[config.mk]
export PLATFORM = ihp-sg13g2
export DESIGN_NAME = ultrasonic_ping_scheduler
export DESIGN_NICKNAME = d
export VERILOG_FILES = /design/src/rtl/ultrasonic_ping_scheduler.sv
export SDC_FILE = /design/constraint.sdc
export NUM_CORES = 1
export LEC_CHECK = 0
export BUFFER_PORTS_ARGS = -buffer_cell sg13g2_buf_2
export CELL_PAD_IN_SITES_DETAIL_PLACEMENT = 0
export CELL_PAD_IN_SITES_GLOBAL_PLACEMENT = 1
export CORE_MARGIN = 20
export CORE_UTILIZATION = 44
export CTS_CLUSTER_DIAMETER = 120
export CTS_CLUSTER_SIZE = 5
export DETAILED_ROUTE_END_ITERATION = 8
export PLACE_DENSITY = 0.84
export SETUP_SLACK_MARGIN = 0.5
export SLEW_MARGIN = 20
export SYNTH_ARGS = -nofsm -noshare
export SYNTH_HDL_FRONTEND = slang
export SYNTH_SLANG_ARGS = --single-unit
[constraint.sdc]
create_clock -name clk -period 1.3 [get_ports clk]
set_input_delay 0.195 -clock clk [delete_from_list [all_inputs] [get_ports clk]]
set_output_delay 0.195 -clock clk [all_outputs]
set_load 0.01 [all_outputs]
[src/rtl/ultrasonic_ping_scheduler.sv]
// Round-robin ultrasonic ranging scheduler.
// One shared echo-timing engine is time-multiplexed across N_SENSORS sensors:
// trigger the selected sensor, time its echo pulse, report the width (or a
// timeout), wait out a holdoff so stray bursts die down, then move on to the
// next enabled sensor.
module ultrasonic_ping_scheduler #(
  parameter int N_SENSORS      = 4,
  parameter int IDX_W          = 2,
  parameter int CNT_W          = 24,
  parameter int TRIG_CYCLES    = 500,
  parameter int TIMEOUT_CYCLES = 1500000,
  parameter int HOLDOFF_CYCLES = 3000000
) (
  input  logic                 clk,
  input  logic                 rst,
  input  logic                 enable,
  input  logic [N_SENSORS-1:0] sensor_mask,
  input  logic [N_SENSORS-1:0] echo,
  output logic [N_SENSORS-1:0] trig,
  output logic                 busy,
  output logic [IDX_W-1:0]     cur_sensor,
  output logic                 result_valid,
  output logic [IDX_W-1:0]     result_sensor,
  output logic [CNT_W-1:0]     result_width,
  output logic                 result_timeout
);

  // Wide enough to hold (last + offset) before the modulo fold.
  localparam int SUM_W = IDX_W + 1;

  typedef enum logic [2:0] {
    S_IDLE,
    S_TRIG,
    S_WAIT_RISE,
    S_MEASURE,
    S_HOLDOFF
  } state_t;

  state_t state_reg, state_next;

  // Echo synchronizer and edge-detect history, one bit per sensor.
  logic [N_SENSORS-1:0] echo_meta_reg;
  logic [N_SENSORS-1:0] echo_sync_reg;
  logic [N_SENSORS-1:0] echo_prev_reg;

  // Sequencing counters and rotation state.
  logic [CNT_W-1:0] phase_cnt_reg;   // TRIG high time and HOLDOFF length
  logic [CNT_W-1:0] tmo_cnt_reg;     // cycles since trigger fall
  logic [CNT_W-1:0] width_reg;       // synchronized echo high time
  logic [IDX_W-1:0] last_reg;        // last sensor pinged (rotation pointer)
  logic [IDX_W-1:0] cur_sensor_reg;

  // Result holding registers.
  logic             result_valid_reg;
  logic [IDX_W-1:0] result_sensor_reg;
  logic [CNT_W-1:0] result_width_reg;
  logic             result_timeout_reg;

  // Next-sensor candidate table: candidate gi is (last + gi + 1) mod N.
  logic [IDX_W-1:0]     cand_idx [N_SENSORS];
  logic [N_SENSORS-1:0] cand_en;
  logic [IDX_W-1:0]     sel_idx;

  // Decoded conditions.
  logic sel_sync;
  logic sel_prev;
  logic rise_det;
  logic fall_det;
  logic tmo_hit;
  logic trig_done;
  logic hold_done;
  logic can_start;
  logic load_sel;
  logic emit_normal;
  logic emit_tmo;

  generate
    for (genvar gi = 0; gi < N_SENSORS; gi++) begin : g_cand
      logic [SUM_W-1:0] cand_sum;
      assign cand_sum     = SUM_W'(last_reg) + SUM_W'(gi + 1);
      assign cand_idx[gi] = (cand_sum >= SUM_W'(N_SENSORS))
                          ? IDX_W'(cand_sum - SUM_W'(N_SENSORS))
                          : IDX_W'(cand_sum);
      assign cand_en[gi]  = sensor_mask[cand_idx[gi]];
    end
  endgenerate

  // Pick the enabled candidate closest after the last pinged sensor.
  always_comb begin
    sel_idx = last_reg;
    for (int i = N_SENSORS - 1; i >= 0; i--) begin
      if (cand_en[i]) begin
        sel_idx = cand_idx[i];
      end
    end
  end

  // Only the selected sensor's synchronized echo drives the engine.
  assign sel_sync  = echo_sync_reg[cur_sensor_reg];
  assign sel_prev  = echo_prev_reg[cur_sensor_reg];
  assign rise_det  = sel_sync & ~sel_prev;
  assign fall_det  = ~sel_sync & sel_prev;
  assign tmo_hit   = (tmo_cnt_reg >= CNT_W'(TIMEOUT_CYCLES));
  assign trig_done = (phase_cnt_reg == CNT_W'(TRIG_CYCLES - 1));
  assign hold_done = (phase_cnt_reg == CNT_W'(HOLDOFF_CYCLES - 1));
  assign can_start = enable && (sensor_mask != '0);

  // A detected edge wins over a timeout landing on the same cycle.
  assign emit_normal = (state_reg == S_MEASURE) && fall_det;
  assign emit_tmo    = ((state_reg == S_WAIT_RISE) && !rise_det && tmo_hit) ||
                       ((state_reg == S_MEASURE)   && !fall_det && tmo_hit);
  assign load_sel    = can_start &&
                       ((state_reg == S_IDLE) ||
                        ((state_reg == S_HOLDOFF) && hold_done));

  // Two-flop synchronizer plus one history flop for edge detection.
  always_ff @(posedge clk) begin
    if (rst) begin
      echo_meta_reg <= '0;
      echo_sync_reg <= '0;
      echo_prev_reg <= '0;
    end else begin
      echo_meta_reg <= echo;
      echo_sync_reg <= echo_meta_reg;
      echo_prev_reg <= echo_sync_reg;
    end
  end

  // State register.
  always_ff @(posedge clk) begin
    if (rst) begin
      state_reg <= S_IDLE;
    end else begin
      state_reg <= state_next;
    end
  end

  // Next-state logic.
  always_comb begin
    state_next = state_reg;
    unique case (state_reg)
      S_IDLE: begin
        if (can_start) state_next = S_TRIG;
      end
      S_TRIG: begin
        if (trig_done) state_next = S_WAIT_RISE;
      end
      S_WAIT_RISE: begin
        if (rise_det)     state_next = S_MEASURE;
        else if (tmo_hit) state_next = S_HOLDOFF;
      end
      S_MEASURE: begin
        if (fall_det || tmo_hit) state_next = S_HOLDOFF;
      end
      S_HOLDOFF: begin
        if (hold_done) state_next = can_start ? S_TRIG : S_IDLE;
      end
      default: state_next = S_IDLE;
    endcase
  end

  // State-decoded outputs: one trigger bit while in TRIG, busy outside IDLE.
  always_comb begin
    trig = '0;
    busy = (state_reg != S_IDLE);
    if (state_reg == S_TRIG) begin
      trig[cur_sensor_reg] = 1'b1;
    end
  end

  // Phase counter restarts on every state change; it times TRIG and HOLDOFF.
  always_ff @(posedge clk) begin
    if (rst) begin
      phase_cnt_reg <= '0;
    end else if (state_next != state_reg) begin
      phase_cnt_reg <= '0;
    end else if ((state_reg == S_TRIG) || (state_reg == S_HOLDOFF)) begin
      phase_cnt_reg <= phase_cnt_reg + 1'b1;
    end
  end

  // Timeout timer runs from trigger fall through WAIT_RISE and MEASURE.
  always_ff @(posedge clk) begin
    if (rst) begin
      tmo_cnt_reg <= '0;
    end else if (state_reg == S_TRIG) begin
      tmo_cnt_reg <= '0;
    end else if ((state_reg == S_WAIT_RISE) || (state_reg == S_MEASURE)) begin
      tmo_cnt_reg <= tmo_cnt_reg + 1'b1;
    end
  end

  // Width counter: loads 1 on the rise so the rise cycle itself is counted,
  // then saturates rather than wrapping.
  always_ff @(posedge clk) begin
    if (rst) begin
      width_reg <= '0;
    end else if ((state_reg == S_WAIT_RISE) && rise_det) begin
      width_reg <= CNT_W'(1);
    end else if ((state_reg == S_MEASURE) && (width_reg != '1)) begin
      width_reg <= width_reg + 1'b1;
    end
  end

  // Rotation pointer starts at the top index so the first ping scans from 0.
  always_ff @(posedge clk) begin
    if (rst) begin
      last_reg       <= IDX_W'(N_SENSORS - 1);
      cur_sensor_reg <= '0;
    end else if (load_sel) begin
      last_reg       <= sel_idx;
      cur_sensor_reg <= sel_idx;
    end
  end

  // Result registers: one-cycle valid pulse, data held between pulses.
  always_ff @(posedge clk) begin
    if (rst) begin
      result_valid_reg   <= 1'b0;
      result_sensor_reg  <= '0;
      result_width_reg   <= '0;
      result_timeout_reg <= 1'b0;
    end else begin
      result_valid_reg <= emit_normal || emit_tmo;
      if (emit_normal) begin
        result_sensor_reg  <= cur_sensor_reg;
        result_width_reg   <= width_reg;
        result_timeout_reg <= 1'b0;
      end else if (emit_tmo) begin
        result_sensor_reg  <= cur_sensor_reg;
        result_width_reg   <= '1;
        result_timeout_reg <= 1'b1;
      end
    end
  end

  assign cur_sensor     = cur_sensor_reg;
  assign result_valid   = result_valid_reg;
  assign result_sensor  = result_sensor_reg;
  assign result_width   = result_width_reg;
  assign result_timeout = result_timeout_reg;

endmodule

==> results of run 1 <==
[through the flow]
stage | cells | instance area (um2)
floorplan | 751 | 12230
global placement | 872 | 13210
detailed placement | 872 | 13210
CTS | 1011 | 16040
global route | 1058 | 16800
finish | 1058 | 16800
[path summary, 6_finish.rpt]
kind | startpoint | endpoint | slack, ps
hold / removal | rst | last_reg[1]$_SDFFE_PP1P_ | 140
setup reg to reg | phase_cnt_reg[7]$_SDFFE_PP0P_ | phase_cnt_reg[0]$_SDFFE_PP0P_ | -170
hold reg to reg | echo_meta_reg[0]$_SDFF_PP0_ | echo_sync_reg[0]$_SDFF_PP0_ | 260
setup / recovery | phase_cnt_reg[7]$_SDFFE_PP0P_ | phase_cnt_reg[0]$_SDFFE_PP0P_ | -170
[worst max-delay path, delay by kind of cell, from the launching register on]
family	cells	cell delay, ps
and+or+nand+nor	4	680
AOI/OAI and AO/OA	2	240
DFF	1	190
buffers and inverters	2	230
[synthesized netlist by cell type (2+ instances only)]
cell | n | area, um2
nand3_1 | 27 | 244.9
a221oi_1 | 25 | 362.9
mux2_1 | 3 | 54.43
a22oi_1 | 2 | 21.70
buf_1 | 26 | 188.7
and4_1 | 9 | 130.6
nor2_2 | 3 | 32.66
nor4_1 | 13 | 141.5
and2_1 | 2 | 18.14
a21oi_1 | 20 | 181.4
buf_8 | 4 | 94.35
o21ai_1 | 20 | 181.4
dfrbpq_1 | 119 | 5830
a21o_1 | 2 | 25.40
buf_2 | 12 | 108.9
nand2_1 | 33 | 239.5
nor2b_1 | 19 | 172.4
inv_1 | 64 | 348.4
and3_1 | 8 | 101.6
or2_1 | 4 | 36.29
nor3_2 | 3 | 48.99
nand2b_1 | 12 | 108.9
nor4_2 | 3 | 65.32
xor2_1 | 29 | 420.9
xnor2_1 | 35 | 508.0
nand4_1 | 23 | 250.4
or3_1 | 2 | 25.40
or4_1 | 2 | 29.03
nor3_1 | 37 | 335.7
mux4_1 | 3 | 114.3
nor2_1 | 64 | 464.5
[layer usage]
layer / track usage / wire length, um / up-vias
Metal1: - / - / 2994
Metal2: 0.2028 / 13750 / 2562
Metal3: 0.1060 / 8590 / 129
Metal4: 0.001256 / 779 / 0
Metal5: 0 / 0 / -
[power by group]
group          switching (uW)  internal [uW]
clock network            1430           3680
logic                     234            249
registers                20.6           5000
total                    1690           8930
[cells by family (layout without fill, tap and decap cells)]
kind of cell / count (synthesis) / after routing / share of synthesized area
AOI/OAI and AO/OA: 69 / 69 / 0.07062
muxes: 6 / 6 / 0.01542
buffers and inverters: 107 / 414 / 0.06897
other: 1 / 119 / 0.0006631
xor gates and xnor gates: 64 / 64 / 0.08488
and+or+nand+nor: 267 / 267 / 0.2268
DFF: 119 / 119 / 0.5327
[repair_timing]
action,CTS,global route
setup buffers,75,47
hold endpoints to repair,4,0
pin swaps,78,80
endpoints found under the setup margin,142,142
gates resized for setup,108,69
hold buffers,4,0
[area by class of cell]
type / count / share of cell area
Timing Repair Buffer: 290 / 0.1951
Multi-Input combinational cell: 406 / 0.2866
Sequential cell: 119 / 0.3508
Clock inverter: 9 / 0.002917
Clock buffer: 51 / 0.09042
Tie cell: 119 / 0.05142
Inverter: 64 / 0.02279
==> results.md, run 1 <==
- Largest net degree at the start of global routing: 17
- Clock-pin slew on the worst setup and hold paths: 20 ps
- Clock Tree Buf Depth: 3
- IO buf count: 45
- Commonest non-fill, non-tap cells in the layout: 164 x buf_1, 119 x tiehi, 85 x dfrbpq_1
- Clock Skew: 6.161 ps
- Num tapcells: 0
- Share of cells above drive strength 1: 0.2854
- Failing checks: fanout limit, setup timing
- Fin crit period: between 1000 and 1500 ps
- Utilization after layout: 0.6884
- Final Hold Vio Count: 0
- Setup Crit Path Kind: reg2reg
- Setup crit end kind: flop
- CTS H-tree depth: 5
- Post-synthesis area per instance: 17.29 um2
- Area grow syn2layout: 53.46%
- Worst path cell trace: nand3_1 -> nor4_2 -> and4_2 -> a21oi_2 -> a22oi_1 -> buf_8 -> buf_2 -> nor3_2
- Total CTS buffers: 49
- Crit share post-route: 1.132
- Die Y: around 200 um
- Most common cell after layout, fill and taps aside: buf_1
- Initial Util: 0.4485
- Final ANT Viol Nets: 0
- Largest stage delay, worst path: around 250 ps
- First DRT Iteration DRCs: 309
- Synth Instances: 633
- Core Area: 24400 um2
- Register bit total from synthesis: 119
- FF/Latch Area: 5891 um2
- Power consumption: 10620 uW
- Synth unique cells: 36
- R2R cell count: 8
- Worst ir drop on vdd: 11440 uV
- DR vias: 5685
- Routed WL: 23.12 mm
- LEAKAGE: just over 0.6 uW
- Global-route usage over all layers: 0.07464
- # clock sinks: 119
- Setup WS pre-CTS: -97.18 ps
- Iteration count of the initial detailed-routing pass: 4
- Hold Slack: between 100 and 150 ps
- DRC violations left: 0
- Number of global-route vias before repair: 5503
- Max-fanout violation count: 1
- Wire per inst: 21.85 um
- Post-DP HPWL: 15.25 mm
- Power per Cell Area: 632.2 nW/um2
- F_max: 0.6794 GHz
- Routability cong.: 0.5028
- Number of max-slew violations in the final report: 0
- Ys Warns: 1
- Antenna diodes: 0
- Site row count: 41
- Post-layout net count: 1060
- Post-route setup slack: -171.9 ps
- Hold Crit Class: in2reg
- Max_cap viols: 0
- Predominant post-synthesis flop cell: dfrbpq_1
- Syn Std Cell Area: 10940 um2
- Clock Tree Root: buf_8
- Critical path fanouts, max: 5
- CP Launch Type: flop
- Chip width: 197.7 um
- Setup tns final: -4028 ps
- Critical path arrival: between 1500 and 2000 ps
- Hold depth: 3
- RSZ-0062 raised after global routing: true
- Fill count: ~1100
- Initial antenna violation count: 0
- Worst path required time: 1540 ps
- Status: complete, but fails checks
- Die Area: 39090 um2
- Max-slew headroom: 0.8820
- First-pass GRT wire length: 34.27 mm
- Total global routing overflow: 0
- Max stage delay cell, worst path: and4_2
- Num ports: 46
- Slew at the pin with the worst max-slew slack: roughly 300 ps
- Seq/Total Area, Yosys: 0.5327
- Multi-input logic area: 4814 um2
- Clock tree from TritonCTS: built
- Vias per inst: approximately 5.4
- Worst skew pair latency: 370 ps
- Final setup vio count: 44
(Power assumes the default switching activity.)
==> run 2: changes to the inputs <==
--- a/config.mk
+++ b/config.mk
@@ -15,6 +15,7 @@
 export DETAILED_ROUTE_END_ITERATION = 8
 export PLACE_DENSITY = 0.84
 export SETUP_SLACK_MARGIN = 0.5
+export SKIP_LAST_GASP = 1
 export SLEW_MARGIN = 20
 export SYNTH_ARGS = -nofsm -noshare
 export SYNTH_HDL_FRONTEND = slang
==> results.md, run 2 (same netlist as run 1, synthesis figures left out) <==
- Status: complete, but fails checks
- Failing checks: fanout limit, setup timing
- Clock tree from TritonCTS: built
- Buffers and inverters on the worst path: 1
- Worst ir drop on vdd: 12350 uV
- Number of max-slew violations in the final report: 0
- Sequential power share: 0.475
- Hold Crit Class: in2reg
- Commonest non-fill, non-tap cells in the layout: 161 x buf_1, 119 x tiehi, 90 x dfrbpq_1
- Wire per inst: 21.41 um
- Pint: about 8900 uW
- Setup Crit Path Kind: reg2reg
- Wire length on Metal2: 13.10 mm
- Clock-pin slew on the worst setup and hold paths: 20 ps
- Number of global-route vias before repair: 5539
- Clock Tree Buf Depth: 3
- IO buf count: between 40 and 50
- Worst path required time: roughly 1500 ps
- Num ports: 46
- Crit path capture: phase_cnt_reg[14]$_SDFFE_PP0P_
- Post-layout net count: 1053
- Setup WS pre-CTS: -97.18 ps
- Iteration count of the initial detailed-routing pass: 5
- Post-DP HPWL: roughly 15 mm
- Sw Share: 0.1579
- # clock sinks: 119
- Routability cong.: 0.5028
- Fill count: 1123
- Initial antenna violation count: 0
- Worst path cell trace: nand2_1 -> or4_1 -> nor3_2 -> buf_1 -> nand2_1 -> xor2_1 -> nor3_2
- First DRT Iteration DRCs: 288
- CTS H-tree depth: 5
- Critical path fanouts, max: 4
- Global-route usage over all layers: 0.07479
- R2R cell count: 7
- Critical path arrival: about 1700 ps
- Total CTS buffers: 49
- Final setup vio count: 35
- Max-slew headroom: 0.8955
- Antenna diodes: 0
- Final ANT Viol Nets: 0
- Core Area: 24400 um2
- Setup crit end kind: flop
- Worst skew pair latency: 360 ps
- Total global routing overflow: 0
- Max-fanout violation count: 1
- Combinational Power Share: 0.043
- Clock Tree Root: buf_8
- Most common cell after layout, fill and taps aside: buf_1
- CP Launch Type: flop
- CP top delay family: simple AND/OR/NAND/NOR gates
- Metal4 wirelength from detailed routing: 958 um
- Clock share of power: 0.482
- Critical path launch point: phase_cnt_reg[0]$_SDFFE_PP0P_
- Vias per inst: ~5.3
- Die Area: 39090 um2
- Fin crit period: 1423 ps
- Max_cap viols: 0
- Metal3 wire len: around 8.4 mm
- Area grow syn2layout: 51.26%
- Power per Cell Area: 639.3 nW/um2
- Die Y: 197.7 um
- Post-route setup slack: -122.8 ps
- Share of cells above drive strength 1: 0.2721
- Largest stage delay, worst path: 300 ps
- Num tapcells: 0
- Max stage delay cell, worst path: or4_1
- DRC violations left: 0
- Crit share post-route: 1.094
- Site row count: 41
- DR vias: 5609
- Final instance area: ~17000 um2
- RSZ-0062 raised after global routing: true
- First-pass GRT wire length: about 34 mm
- Area of placed instances: about 13000 um2
- Initial Util: 0.4485
- Flop2flop setup slack: -120 ps
- RR Endpoint: phase_cnt_reg[14]$_SDFFE_PP0P_
- LEAKAGE: ~0.62 uW
- Chip width: 197.7 um
- Clock Skew: about 4.6 ps
- Slew at the pin with the worst max-slew slack: 261.9 ps
- R2R Path Start: phase_cnt_reg[0]$_SDFFE_PP0P_
- CP Depth: 7
- Psw: 1671 uW
- Routed WL: 22.50 mm
- F_max: 0.7028 GHz
- Final Hold Vio Count: 0
- Largest net degree at the start of global routing: 17
-- run 2: layer usage --
layer   vias to the layer above  part of all wire  GRT usage
Metal1                     2980                 -          -
Metal2                     2478              0.58     0.2024
Metal3                      148              0.37     0.1055
Metal4                        3             0.043   0.003082
Metal5                        -           0.00076          0
-- run 2: what timing repair did --
action / 4_1_cts / 5_1_grt
pin swaps: 73 / 59
hold buffers: 4 / 0
gates cloned: 0 / 0
setup buffers: 75 / 40
gates resized for setup: 95 / 59
setup endpoints to repair: 142 / 142
endpoints found under the hold margin: 4 / 0
-- run 2: per-stage QoR --
step / hold slack, ps / total power (uW) / utilization / cells / TNS, ps
6_report: 143.6 / 10580 / 0.6785 / 1051 / -2306
2_1_floorplan: 246.4 / 5297 / - / 751 / -53.82
3_3_place_gp: 247.9 / 5385 / 0.5412 / 872 / -704.6
5_1_grt: 148.4 / 10860 / 0.6785 / 1051 / -7569
3_5_place_dp: 255.2 / 5392 / 0.5412 / 872 / -1638
4_1_cts: 119.6 / 10590 / 0.6539 / 1011 / -325.4
-- run 2: power by group through the flow --
stage / combinational, uW / clock, uW / sequential, uW
after floorplan: 253 / 0 / 5040
after global placement: 333 / 0 / 5050
after detailed placement: 339 / 0 / 5050
after CTS: 411 / 5160 / 5020
after global routing: 495 / 5340 / 5020
final: 459 / 5100 / 5020
-- run 2: worst register-to-register path: stages (launching register included) --
cell and delay (ps):
dfrbpq_1 240, nand2_1 190, or4_1 300, nor3_2 150, buf_1 120, nand2_1 70, xor2_1 130, nor3_2 90
-- run 2: how the worst min path moves through the flow --
stage                                           start                     endpoint  slack [ps]  cells after the start
after floorplan           echo_meta_reg[0]$_SDFF_PP0_  echo_sync_reg[0]$_SDFF_PP0_         250                      1
after global placement    echo_meta_reg[3]$_SDFF_PP0_  echo_sync_reg[3]$_SDFF_PP0_         250                      1
after detailed placement  echo_meta_reg[0]$_SDFF_PP0_  echo_sync_reg[0]$_SDFF_PP0_         260                      1
after CTS                                         rst  echo_meta_reg[0]$_SDFF_PP0_         120                      3
after global routing                              rst  echo_meta_reg[0]$_SDFF_PP0_         150                      3
final                                             rst     last_reg[1]$_SDFFE_PP1P_         140                      3
-- run 2: layout make-up --
cell class / instances / area [um2] / share of cell area
Timing Repair Buffer: 283 / 3103 / 0.1874
Inverter: 64 / 372.0 / 0.02247
Clock inverter: 9 / 48.99 / 0.002959
Multi-Input combinational cell: 406 / 4766 / 0.2879
Clock buffer: 51 / 1519 / 0.09174
Tie cell: 119 / 863.7 / 0.05217
Sequential cell: 119 / 5882 / 0.3553
